$ cat config.mk
export PLATFORM = ihp-sg13g2
export DESIGN_NAME = step_sequencer_gen
export DESIGN_NICKNAME = d
export VERILOG_FILES = /design/src/rtl/step_sequencer_gen.sv
export SDC_FILE = /design/constraint.sdc
export NUM_CORES = 1
export LEC_CHECK = 0
export ABC_CLOCK_PERIOD_IN_PS = 2400
export BUFFER_PORTS_ARGS = -buffer_cell sg13g2_buf_2
export CORE_ASPECT_RATIO = 1.4
export CORE_MARGIN = 20
export CORE_UTILIZATION = 55
export CTS_CLUSTER_SIZE = 6
export DETAILED_ROUTE_END_ITERATION = 10
export GPL_ROUTABILITY_DRIVEN = 0
export PLACE_DENSITY_LB_ADDON = 0.15
export REMOVE_ABC_BUFFERS = 1
export SYNTH_ARGS = -nofsm -noshare
export SYNTH_HDL_FRONTEND = slang
export SYNTH_SLANG_ARGS = --single-unit
$ cat constraint.sdc
create_clock -name clk -period 2.4 [get_ports clk]
set_clock_uncertainty 0.05 [all_clocks]
set_input_delay 0.12 -clock clk [delete_from_list [all_inputs] [get_ports clk]]
set_output_delay 0.12 -clock clk [all_outputs]
set_load 0.01 [all_outputs]
$ cat src/rtl/step_sequencer_gen.sv
// Clock divider (period = speed * CLKS_PER_UNIT cycles) driving a step index with up/down/ping-pong/hold modes.
// Latency: all outputs registered; tick/wrap appear in the same cycle as the new step_out, P cycles after clear.
// Backpressure: none; en=0 freezes divider and step, speed=0 parks the divider. STEP_SEQ_PINGPONG_EN enables mode 10.
module step_sequencer_gen #(
  parameter int SPEED_W       = 9,
  parameter int CLKS_PER_UNIT = 1000000,
  parameter int DIV_W         = 30,
  parameter int STEP_W        = 4
) (
  input  logic              clk,
  input  logic              rst,
  input  logic              en,
  input  logic              clear,
  input  logic [SPEED_W-1:0] speed,
  input  logic [STEP_W-1:0] step_max,
  input  logic [1:0]        mode,
  output logic [DIV_W-1:0]  freq_div,
  output logic [STEP_W-1:0] step_out,
  output logic              tick,
  output logic              wrap,
  output logic              dir
);

  localparam logic [1:0] MODE_UP   = 2'b00;
  localparam logic [1:0] MODE_DOWN = 2'b01;
  localparam logic [1:0] MODE_PP   = 2'b10;
  localparam logic [1:0] MODE_HOLD = 2'b11;

  // One extra bit so the period product and its comparison never truncate.
  localparam int              PW   = DIV_W + 1;
  localparam logic [PW-1:0]   UNIT = PW'(CLKS_PER_UNIT);

  logic [PW-1:0]     period;
  logic              speed_zero;
  logic              terminal;
  logic [1:0]        mode_eff;
  logic [STEP_W-1:0] step_inc;
  logic [STEP_W-1:0] step_dec;
  logic              at_or_above;
  logic              above;
  logic              max_zero;
  logic [STEP_W-1:0] adv_step;
  logic              adv_dir;
  logic              adv_wrap;

  assign period     = PW'(speed) * UNIT;
  assign speed_zero = (speed == '0);
  // >= rather than == so a speed decrease mid-count ends the period at the next edge.
  assign terminal   = ({1'b0, freq_div} >= (period - PW'(1)));

  assign step_inc    = step_out + STEP_W'(1);
  assign step_dec    = step_out - STEP_W'(1);
  assign at_or_above = (step_out >= step_max);
  assign above       = (step_out > step_max);
  assign max_zero    = (step_max == '0);

`ifdef STEP_SEQ_PINGPONG_EN
  assign mode_eff = mode;
`else
  // Without ping-pong support, mode 10 is simply another name for up.
  assign mode_eff = (mode == MODE_PP) ? MODE_UP : mode;
`endif

  // Next step/dir/wrap for an advancing edge, chosen by the mode in force at that edge.
  always_comb begin
    adv_step = step_out;
    adv_dir  = dir;
    adv_wrap = 1'b0;
    if (max_zero && (mode_eff != MODE_HOLD)) begin
      // One-step sequence: every tick completes it; ping-pong stays ascending.
      adv_step = '0;
      adv_wrap = 1'b1;
      adv_dir  = (mode_eff != MODE_DOWN);
    end else begin
      case (mode_eff)
        MODE_UP: begin
          adv_dir = 1'b1;
          if (at_or_above) begin
            adv_step = '0;
            adv_wrap = 1'b1;
          end else begin
            adv_step = step_inc;
          end
        end
        MODE_DOWN: begin
          adv_dir = 1'b0;
          if ((step_out == '0) || above) begin
            adv_step = step_max;
            adv_wrap = 1'b1;
          end else begin
            adv_step = step_dec;
          end
        end
`ifdef STEP_SEQ_PINGPONG_EN
        MODE_PP: begin
          if (dir) begin
            // Ascending leg saturates at step_max and turns around there.
            if (at_or_above) begin
              adv_step = step_max;
              adv_dir  = 1'b0;
            end else begin
              adv_step = step_inc;
              if (step_inc == step_max) begin
                adv_dir = 1'b0;
              end
            end
          end else begin
            // Descending leg: an out-of-range step snaps to step_max first.
            if (above) begin
              adv_step = step_max;
            end else begin
              adv_step = step_dec;
              if (step_dec == '0) begin
                adv_dir  = 1'b1;
                adv_wrap = 1'b1;
              end
            end
          end
        end
`endif
        default: begin
          // Hold: step and direction frozen, tick still pulses.
          adv_step = step_out;
          adv_dir  = dir;
          adv_wrap = 1'b0;
        end
      endcase
    end
  end

  // Divider, step register and strobes; clear outranks en, en=0 freezes everything.
  always_ff @(posedge clk or posedge rst) begin
    if (rst) begin
      freq_div <= '0;
      step_out <= '0;
      tick     <= 1'b0;
      wrap     <= 1'b0;
      dir      <= 1'b1;
    end else if (clear) begin
      freq_div <= '0;
      step_out <= (mode == MODE_DOWN) ? step_max : '0;
      tick     <= 1'b0;
      wrap     <= 1'b0;
      dir      <= 1'b1;
    end else if (!en) begin
      tick <= 1'b0;
      wrap <= 1'b0;
    end else if (speed_zero) begin
      freq_div <= '0;
      tick     <= 1'b0;
      wrap     <= 1'b0;
    end else if (terminal) begin
      freq_div <= '0;
      step_out <= adv_step;
      dir      <= adv_dir;
      tick     <= 1'b1;
      wrap     <= adv_wrap;
    end else begin
      freq_div <= freq_div + DIV_W'(1);
      tick     <= 1'b0;
      wrap     <= 1'b0;
    end
  end

endmodule

# ---- Word-level counts from Yosys, hierarchy flattened
# Cells that the tools add are included.
dict set report classes {
  mux 32
  eq_ne 6
  n_reduce_logical 10
  magnitude_cmp 3
  add_sub_neg 4
  mul 1
}
# operator count
set ops {}
lappend ops {{2-to-1 mux 30 bit} 4}
lappend ops {{2-to-1 mux 4 bit} 8}
lappend ops {{>= comparator 30 x 31 -> 1 bit} 1}
lappend ops {{adder 30 x 1 -> 30 bit, second input constant} 1}
lappend ops {{subtractor 29 x 1 -> 30 bit, second input constant} 1}
lappend ops {{multiplier 9 x 14 -> 23 bit, second input constant} 1}
lappend ops {{2-to-1 mux 1 bit} 16}
lappend ops {{logical NOT 9 bit} 1}
lappend ops {{logical NOT 4 bit} 2}
lappend ops {{one-hot mux 4 bit (2 select lines)} 1}
lappend ops {{adder 4 x 1 -> 4 bit, second input constant} 1}
lappend ops {{== test 2 x 1 -> 1 bit, second input constant} 2}
lappend ops {{>= comparator 4 bit} 1}
lappend ops {{> comparator 4 bit} 1}
lappend ops {{inequality test 2 bit, second input constant} 2}
lappend ops {{one-hot mux 1 bit (2 select lines)} 2}
lappend ops {{AND reduction 4 bit} 1}
lappend ops {{nonzero test 2 bit} 2}
lappend ops {{nonzero test 4 bit} 1}
lappend ops {{subtractor 4 x 1 -> 4 bit, second input constant} 1}
lappend ops {{== test 2 bit, second input constant} 1}
lappend ops {{logical NOT 2 bit} 1}
lappend ops {{2-to-1 mux 2 bit} 1}
lappend ops {{inequality test 2 x 1 -> 1 bit, second input constant} 1}
lappend ops {{other kinds (2)} 2}
dict set report word_totals {
  elab_cells 61
  register_bits 37
  out_inout_bits 37
  input_bits 19
}

# ---- Logic depth before layout (Yosys ltp)
# Gate-level depths: netlist of the first run.
dict set report logic_depth {
  word_depth 9
  mapped_depth 23
  ltp_nobuf 15
}

# ---- Worst setup path after synthesis of the first run
# OpenSTA, ideal clock, no wires.
dict set report synth_timing {
  path_kind {input-to-reg}
  start {in speed[0]}
  end {reg freq_div[10]}
  path_stages 22
  setup_ns 0.128
  arrival_ns 2.511
  required_time_ns 2.222
  setup_slack_ns -0.289
  n_path_buf 7
  cell_sequence {buf_2 > or3_1 > buf_1 > a21o_1 > a21o_1 > buf_1 > nor2b_1 > nor3_1 > a21oi_1 > or4_1 > buf_2 > o21ai_1 > mux2_1 > o21ai_1 > nand4_1 > a221oi_1 > or2_1 > buf_8 > a21oi_2 > buf_8 > buf_16 > nor3_2}
}
dict set report synth_between {
  elab_chain_len 7
  word_cells_on_any_way 8
  cone_classes {add/sub (1); mul (1); order compare (1); mux (4); reduce/logical (1)}
}
# element line
set synth_rtl {}
lappend synth_rtl {{start, declared} 14} ;# input logic [SPEED_W-1:0] speed,
lappend synth_rtl {{multiplier 9 x 14 -> 23 bit} 46} ;# assign period = PW'(speed) * UNIT;
lappend synth_rtl {{subtractor 29 x 1 -> 30 bit} 49} ;# assign terminal = ({1'b0, freq_div} >= (period - PW'(1)));
lappend synth_rtl {{>= comparator 30 x 31 -> 1 bit} 49}
lappend synth_rtl {{2-to-1 mux 30 bit} 152} ;# end else if (terminal) begin
lappend synth_rtl {{2-to-1 mux 30 bit (*)} 148} ;# end else if (speed_zero) begin
lappend synth_rtl {{2-to-1 mux 30 bit (*)} 145} ;# end else if (!en) begin
lappend synth_rtl {{2-to-1 mux 30 bit (*)} 139} ;# end else if (clear) begin
lappend synth_rtl {{end signal, assigned} 159} ;# freq_div <= freq_div + DIV_W'(1);
lappend synth_rtl {{end, declared} 17} ;# output logic [DIV_W-1:0] freq_div,
# Mark *: on every way between the ends. The rest lies on a longest branch, timed or not. The select of a mux whose other input is x is not followed.
# A chain may end at the register's enable or synchronous reset.

# ---- Worst setup path in the final report of the first run
dict set report layout_timing {
  start {in speed[2]}
  end {reg freq_div[23]}
}
# Same word-level chain as after synthesis.

==> summary.md, run 1 <==
| Metric | Value |
|---|---|
| CP max stage delay | `0.21 ns` |
| Failing checks | `negative setup slack` |
| Clk slew on worst S/H paths | `0.03 ns` |
| Post-place setup slack | `-0.580 ns` |
| Peak VDD IR | `0.00343 V` |
| Syn Inst Count | `876` |
| Final core utilization | `0.751` |
| # IOs | `56` |
| Fin crit share | `1.13` |
| Highest clock rate | `0.368 GHz` |
| Post-cts hold buffer count | `0` |
| Top layer in use | `Metal4` |
| Netlist cell types | `42` |
| Endpoints failing setup | `36` |
| Leakage | `392 nW` |
| CP Capture Type | `flip-flop` |
| Area of the die | `32,500 um2` |
| FF-to-FF path depth | `17` |
| Required time worst endpoint | `2.38 ns` |
| Critical path's slowest cell | `a221oi_1` |
| Syn. warnings | `1` |
| Syn_area_per_cell | `12.3 um2` |
| Max-slew violation count | `0` |
| Relative slew slack | `0.877` |
| ANT cells | `0` |
| Max-fanout violation count | `0` |
| Post-Syn Area | `10,800 um2` |
| R2R setup slack | `-0.12 ns` |
| DRT iter0 DRCs | `691` |
| Synth top area cells | `dfrbpq_1, xnor2_1, o21ai_1` |
| H-tree levels | `3` |
| Sequential area share after synthesis | `0.164` |
| Die Ht | `205 um` |
| Synth-to-layout area growth | `33.5%` |
| Num tapcells | `0` |
| Startpoint types | `input port` |
| Port Buffers | `54` |
| DRT Metal2 WL | `15.5 mm` |
| Critical Path End | `freq_div[23]` |
| RSZ-0062 raised after global routing | `true` |
| Post-route setup slack | `-0.319 ns` |
| Die Width | `158 um` |
| Final Critical Period | `2.72 ns` |
| Final wirelength | `29.1 mm` |
| Final hold vios | `0` |
| Final layout net count | `1,281` |
| Worst r2r dst | `wrap` |
| Worst Hold Class | `in -> reg` |
| Critical path type | `in -> reg` |
| Least-Margin Pin Slew | `0.309 ns` |
| FF-to-FF Start | `freq_div[5]` |
| GRT Residual Overflow | `0` |
| CTS Buffer Depth | `2` |
| Yosys reg bits | `36` |
| Power density cells | `180 nW/um2` |
| Final ANT Viol Nets | `0` |
| Vias per std cell | `6.35` |
| Aggregate global-route resource usage | `0.119` |
| First-pass detailed-route iteration total | `4` |
| Maximum fanout along the worst path | `7` |
| TritonCTS buffer count | `9` |
| Wire length on Metal3 | `10.5 mm` |
| Arrival @ worst endpoint | `2.70 ns` |
| Crit path from | `speed[2]` |
| Area leader, netlist | `dfrbpq_1` |
| Crit path cell chain | `buf_16, nor2b_2, xnor2_1, xnor2_1, buf_8, xnor2_1, a221oi_1, buf_2, buf_1, a221oi_1, buf_1, or3_1, o21ai_1, nand3_1, a21o_1, a221oi_1, or2_1, a21oi_2, buf_8, buf_8, nor3_2` |
| Max cap viols | `0` |
| Clock root cell | `buf_8` |
| Largest net degree at the start of global routing | `9` |
| Most common cell in the synthesized netlist | `o21ai_1` |
| DR WL/cell | `23.0 um` |
| WL Metal4 | `3.15 mm` |
| Final Power | `2.58 mW` |
| Detailed Place HPWL | `23.1 mm` |
| Worst skew pair latency | `0.17 ns` |
| Share of cells above drive strength 1 | `0.185` |
| Area share of the leading cell type in the synthesized netlist | `0.164` |
| First-pass GRT wire length | `45.7 mm` |
| TritonCTS clock tree | `built` |
| Num rows | `43` |
| Total number of vias | `8,021` |
| Core area | `19,100 um2` |
| Status | `finished with violations` |
| Setup TNS | `-9.99 ns` |
| Vias in the first global route | `7,389` |
| Initial antenna violation count | `0` |
| Min Hold Slack | `0.109 ns` |
| Clock sink total | `36` |
| DRC violation count after routing | `0` |
| Top post-synthesis cells by count | `o21ai_1, nor2_1, xnor2_1, nand2_1, nor3_1` |
| Starting Density | `0.562` |
| Dominant synthesized flop cell | `dfrbpq_1` |
## critical path, delay by kind of cell
kind / cells / cell delay (ns)
AO/OA/AOI/OAI: 6 / 0.87
XOR/XNOR: 3 / 0.38
buffers and inverters: 7 / 0.67
AND/OR/NAND/NOR: 5 / 0.66
## final cells by class
class,count,area (um2)
clock inverters,4,21.8
fillers,938,4760
repair buffers,457,4260
flip-flops and latches,36,1760
inverters,36,205
tie cells,1,7.26
clock buffers,9,212
multi-input cells,721,7880
## placed cells by master, fill, tap and decap left out, types with 35 or more instances in the layout
master	synthesis	routed
nand2_1	60	60
buf_8	16	37
nor2_1	69	61
nand3_1	42	42
buf_1	27	315
nor3_2	22	39
dfrbpq_1	36	36
a21oi_1	53	47
buf_2	19	102
o21ai_1	82	82
inv_1	32	35
xnor2_1	63	63
nor3_1	54	37
## sequential cells by signal, indices dropped and copies added (netlist names)
signal    flops
dir           1
freq_div     29
step_out      4
tick          1
wrap          1
## power breakdown
part	switching (mW)	total, mW	internal (mW)
Combinational	0.686	1.31	0.620
Clock	0.162	0.442	0.280
Sequential	0.00906	0.837	0.828
## layer usage
metal / GRT usage / vias up
Metal1: - / 3880
Metal2: 0.333 / 3630
Metal3: 0.151 / 511
Metal4: 0.0115 / 0
Metal5: 0 / -
## stage by stage
step	cell area [um2]	std cells
2_1_floorplan	9620	794
3_3_place_gp	13000	1192
5_1_grt	14400	1264
6_report	14400	1264
3_5_place_dp	13000	1192
4_1_cts	14000	1251
## what timing repair did
action / CTS / global route
pin swaps: 76 / 50
endpoints found under the setup margin: 36 / 36
hold endpoints to repair: 0 / 0
gates resized for setup: 65 / 34
setup buffers: 48 / 15
## cell families (layout without fill, tap and decap cells)
logic type,Yosys count,in the layout,share of synthesized area
DFF,36,36,0.164
other,1,1,0.000675
xor gates and xnor gates,92,92,0.124
AOI/OAI and AO/OA,206,206,0.199
muxes,16,16,0.0270
and+or+nand+nor,407,407,0.361
buffers and inverters,118,506,0.124
## worst min-delay path by stage
stage / from / to / slack, ns / cells past startpoint
after floorplan: clear / dir / 0.13 / 1
after global placement: step_max[3] / step_out[3] / 0.28 / 3
after detailed placement: step_max[3] / step_out[3] / 0.28 / 3
after CTS: step_max[3] / step_out[3] / 0.1 / 3
after global routing: step_max[3] / step_out[3] / 0.11 / 3
final: step_max[3] / step_out[3] / 0.11 / 3
No activity file was read; power rests on OpenSTA's default activity.
==> run 2, diff against run 1 <==
- GPL_TIMING_DRIVEN: not set -> 0
==> summary.md, run 2 (synthesis gave the netlist of run 1 again) <==
| Metric | Value |
|---|---|
| Status | `finished with violations` |
| Failing checks | `negative setup slack` |
| Critical Path End | `wrap` |
| Wire length on Metal3 | `10.8 mm` |
| Commonest non-fill, non-tap cell in the layout | `buf_1` |
| GRT Residual Overflow | `0` |
| Leakage | `447 nW` |
| First-pass detailed-route iteration total | `5` |
| Top layer in use | `Metal5` |
| Final Critical Period | `2.86 ns` |
| ANT cells | `0` |
| Worst Hold Class | `in -> reg` |
| Most frequent cells in the layout | `buf_1, buf_2, o21ai_1` |
| Port Buffers | `54` |
| Share of cells above drive strength 1 | `0.230` |
| Worst r2r dst | `freq_div[28]` |
| WL Metal4 | `3.66 mm` |
| Highest clock rate | `0.350 GHz` |
| Biggest register | `freq_div` |
| Num tapcells | `0` |
| Peak VDD IR | `0.00445 V` |
| CTS Buffer Depth | `2` |
| Clock sink total | `36` |
| Endpoints failing setup | `36` |
| Aggregate global-route resource usage | `0.119` |
| DR WL/cell | `26.6 um` |
| Starting Density | `0.562` |
| RSZ-0062 raised after global routing | `true` |
| Max cap viols | `0` |
| Num rows | `43` |
| # IOs | `56` |
| Relative slew slack | `0.876` |
| Final Power | `2.57 mW` |
| Fin crit share | `1.19` |
| Arrival @ worst endpoint | `2.85 ns` |
| Crit path from | `speed[2]` |
| DRT Metal2 WL | `15.0 mm` |
| Flip-flop and latch area | `1770 um2` |
| Setup TNS | `-14.36 ns` |
| Startpoint types | `input port` |
| Die Width | `158 um` |
| Area of the die | `32,500 um2` |
| Largest net degree at the start of global routing | `9` |
| Initial antenna violation count | `0` |
| Required time worst endpoint | `2.40 ns` |
| Final hold vios | `0` |
| Fillers | `969` |
| Detailed Place HPWL | `20.7 mm` |
| Post-route setup slack | `-0.456 ns` |
| R2R setup slack | `-0.23 ns` |
| Maximum fanout along the worst path | `4` |
| Post-Layout Cell Count | `1,106` |
| Power density cells | `191 nW/um2` |
| TritonCTS buffer count | `9` |
| Critical path type | `in -> reg` |
| DRT iter0 DRCs | `654` |
| Vias in the first global route | `7,062` |
| Least-Margin Pin Slew | `0.311 ns` |
| Max FFs per register | `29` |
| Final ANT Viol Nets | `0` |
| Final core utilization | `0.703` |
| Worst skew pair latency | `0.17 ns` |
| Die Ht | `205 um` |
| Clk slew on worst S/H paths | `0.02 ns` |
| Max-slew violation count | `0` |
| Synth-to-layout area growth | `24.9%` |
| Post-cts hold buffer count | `0` |
| Final wirelength | `29.4 mm` |
| First-pass GRT wire length | `45.3 mm` |
| Core area | `19,100 um2` |
| Leading registers by flop count | `freq_div: 29 flops, step_out: 4 flops` |
| Min Hold Slack | `0.148 ns` |
| H-tree levels | `3` |
| Total number of vias | `7,638` |
| FF-to-FF Start | `freq_div[3]` |
| Post-Place Cells | `926` |
| CP Capture Type | `flip-flop` |
| Final layout net count | `1,123` |
| FF-to-FF path depth | `15` |
| Clock root cell | `buf_8` |
| Vias per std cell | `6.91` |
| Multi-input logic area | `7940 um2` |
| TritonCTS clock tree | `built` |
| DRC violation count after routing | `0` |
| Max-fanout violation count | `0` |
==> run 2: cell count changes in the layout (fill, tap and decap cells not counted), sizes merged <==
cell	change
buf	-158
==> run 2: what timing repair did <==
| item | CTS | global route |
|---|---|---|
| resized for setup | 184 | 27 |
| setup endpoints to repair | 36 | 36 |
| cloned | 0 | 0 |
| setup buffers | 183 | 35 |
| pin swaps | 117 | 65 |
==> run 2: worst min path at each step <==
stage                       startpoint           end  slack, ns  cells past startpoint
after floorplan                  clear           dir       0.13                      1
after global placement    freq_div[11]  freq_div[11]       0.29                      2
after detailed placement  freq_div[11]  freq_div[11]       0.30                      2
after CTS                  step_max[3]   step_out[3]       0.13                      3
after global routing       step_max[3]   step_out[3]       0.14                      3
final                      step_max[3]   step_out[3]       0.15                      3
==> run 2: layer usage <==
metal,track usage,up-vias
Metal2,0.326,3531
Metal5,0,-
Metal1,-,3553
Metal3,0.149,541
Metal4,0.0196,13
==> run 2: critical path, cell delays in order <==
cell	delay (ns)
buf_8	0.06
buf_8	0.07
buf_1	0.13
xor2_1	0.21
nand3_1	0.15
buf_1	0.14
nor3_2	0.13
o21ai_1	0.14
a21oi_2	0.14
and2_2	0.17
nor2_1	0.09
and3_1	0.10
nor4_1	0.20
and4_1	0.18
and4_1	0.15
a221oi_1	0.09
or2_1	0.15
buf_2	0.10
nor4_2	0.20
nor2b_1	0.14
==> run 2: report_power, final <==
group	internal (mW)	total [mW]	switching (mW)
clock	0.280	0.444	0.164
combinational	0.594	1.28	0.690
sequential	0.828	0.838	0.00981
total	1.70	2.57	0.864
==> run 2: area by class of cell <==
class / count / share of cell area
Timing Repair Buffer: 299 / 0.244
Clock buffer: 9 / 0.0158
Tie cell: 1 / 0.000540
Sequential cell: 36 / 0.131
Multi-Input combinational cell: 721 / 0.591
Inverter: 36 / 0.0157
Clock inverter: 4 / 0.00162
==> run 2: per-stage QoR <==
stage | setup WS (ns) | cell area [um2]
detailed placement | -2.07 | 10700
floorplan | -0.593 | 9620
global placement | -1.93 | 10100
finish | -0.456 | 13400
global route | -0.638 | 13400
CTS | -0.336 | 13100
==> run 3, diff against run 2 <==
- CORE_ASPECT_RATIO: 1.4 -> not set
==> summary.md, run 3 (synthesis gave the netlist of run 1 again) <==
| Metric | Value |
|---|---|
| Worst Hold Class | `in -> reg` |
| Clock root cell | `buf_8` |
| WL Metal4 | `3.69 mm` |
| Max cap viols | `0` |
| Fillers | `883` |
| TritonCTS clock tree | `built` |
| Finished Cell Area | `13,500 um2` |
| CP Capture Type | `flip-flop` |
| Final core utilization | `0.711` |
| Total number of vias | `7,637` |
| Area after DPL | `10,700 um2` |
| Final layout net count | `1,123` |
| Post-route setup slack | `-0.507 ns` |
| Hold Startpoint | `step_max[3]` |
| ANT cells | `0` |
| Final wirelength | `29.6 mm` |
| Critical path's slowest cell | `a221oi_1` |
| Worst path most repeated cell | `buf_16` |
| Peak VDD IR | `0.00262 V` |
| Required time worst endpoint | `2.39 ns` |
| Vias per std cell | `6.91` |
| CTS Buffer Depth | `2` |
| Commonest non-fill, non-tap cell in the layout | `buf_1` |
| Num tapcells | `0` |
| Max-slew violation count | `0` |
| CP max stage delay | `0.21 ns` |
| CP bufs+invs | `10` |
| Startpoint types | `input port` |
| Status | `finished with violations` |
| Max-fanout violation count | `0` |
| Post-Place Cells | `925` |
| Post-cts hold buffer count | `0` |
| Biggest register | `freq_div` |
| Post-Layout Cell Count | `1,106` |
| Arrival @ worst endpoint | `2.89 ns` |
| Endpoints failing setup | `36` |
| First-pass detailed-route iteration total | `4` |
| Port Buffers | `54` |
| FF-to-FF Start | `freq_div[4]` |
| Core area | `18,900 um2` |
| Highest clock rate | `0.344 GHz` |
| Final Critical Period | `2.91 ns` |
| First-pass GRT wire length | `45.6 mm` |
| Least-Margin Pin Slew | `0.351 ns` |
| H-tree levels | `3` |
| Failing checks | `negative setup slack` |
| Clock sink total | `36` |
| Crit path from | `speed[3]` |
| Area of the die | `32,300 um2` |
| Relative slew slack | `0.860` |
| Leakage | `448 nW` |
| Die Width | `180 um` |
| Most frequent cells in the layout | `buf_1, buf_2, o21ai_1` |
| Synth-to-layout area growth | `25.3%` |
| Initial antenna violation count | `0` |
| Detailed Place HPWL | `20.1 mm` |
| GRT Residual Overflow | `0` |
| RSZ-0062 raised after global routing | `true` |
| Min Hold Slack | `0.131 ns` |
| Max FFs per register | `29` |
| Clk slew on worst S/H paths | `0.03 ns` |
| Leading registers by flop count | `freq_div: 29 flops, step_out: 4 flops` |
| DRT iter0 DRCs | `738` |
| Critical path type | `in -> reg` |
| Aggregate global-route resource usage | `0.120` |
| DR WL/cell | `26.8 um` |
| Wire length on Metal3 | `11.1 mm` |
| Delay-heaviest family, CP | `compound AO/OA/AOI/OAI gates` |
| DRT Metal2 WL | `14.7 mm` |
| TritonCTS buffer count | `9` |
| Num rows | `36` |
| Final hold vios | `0` |
| Vias in the first global route | `7,041` |
| Final ANT Viol Nets | `0` |
| # IOs | `56` |
| Share of cells above drive strength 1 | `0.228` |
| Maximum fanout along the worst path | `7` |
| DRC violation count after routing | `0` |
| Largest net degree at the start of global routing | `9` |
| Starting Density | `0.568` |
| Die Ht | `180 um` |
| Fin crit share | `1.21` |
| Setup TNS | `-16.44 ns` |
| Worst skew pair latency | `0.17 ns` |
| Power density cells | `191 nW/um2` |
==> run 3: cell count changes in the layout (fill, tap and decap cells not counted), moves of 2 or more <==
cell    change
nor2_1      -2
or2_2       +2
inv_1       +2
buf_4       -2
nor3_1      -3
nor2_2      +2
nor3_2      +3
inv_2       -2
buf_8       -5
buf_16      +3
buf_1       +3
or2_1       -2
==> run 3: report_power, final <==
group / switching [mW] / internal, mW
clock: 0.171 / 0.280
sequential: 0.00960 / 0.828
combinational: 0.689 / 0.593
==> run 3: path summary, 6_finish.rpt <==
path	end	slack (ns)	cells after the start
max in group asynchronous	freq_div[15]	1.44	5
hold reg to reg	dir	0.32	3
setup reg to reg	wrap	-0.33	16
setup / recovery	freq_div[10]	-0.51	25
min in group asynchronous	freq_div[1]	0.31	3
hold / removal	step_out[3]	0.13	3
==> run 3: tightest hold or removal path, delay by kind of cell <==
kind | cells | cell delay [ns]
AO/OA/AOI/OAI | 2 | 0.12
buffers and inverters | 1 | 0.07
==> run 3: per-stage QoR <==
stage	setup WS [ns]	power, mW
finish	-0.507	2.57
global route	-0.631	2.69
CTS	-0.318	2.47
detailed placement	-2.12	1.75
global placement	-1.83	1.70
floorplan	-0.593	1.50
==> run 3: metal layers <==
metal	global-route usage	share of wire	vias to the layer above
Metal1	-	-	3547
Metal2	0.321	0.50	3456
Metal3	0.164	0.37	620
Metal4	0.0137	0.12	14
Metal5	0	0.0043	-
==> run 3: area by class of cell <==
class / count / area, um2 / area share
Clock buffer: 9 / 212 / 0.0158
Clock inverter: 4 / 21.8 / 0.00162
Inverter: 36 / 207 / 0.0153
Multi-Input combinational cell: 721 / 7970 / 0.591
Sequential cell: 36 / 1760 / 0.131
Tie cell: 1 / 7.26 / 0.000539
Timing Repair Buffer: 299 / 3290 / 0.244
==> run 3: timing repair <==
item,4_1_cts,5_1_grt
pin swaps,106,36
resized for setup,184,16
setup endpoints to repair,36,36
gates cloned,0,0
setup buffers,146,31
hold endpoints to repair,0,0
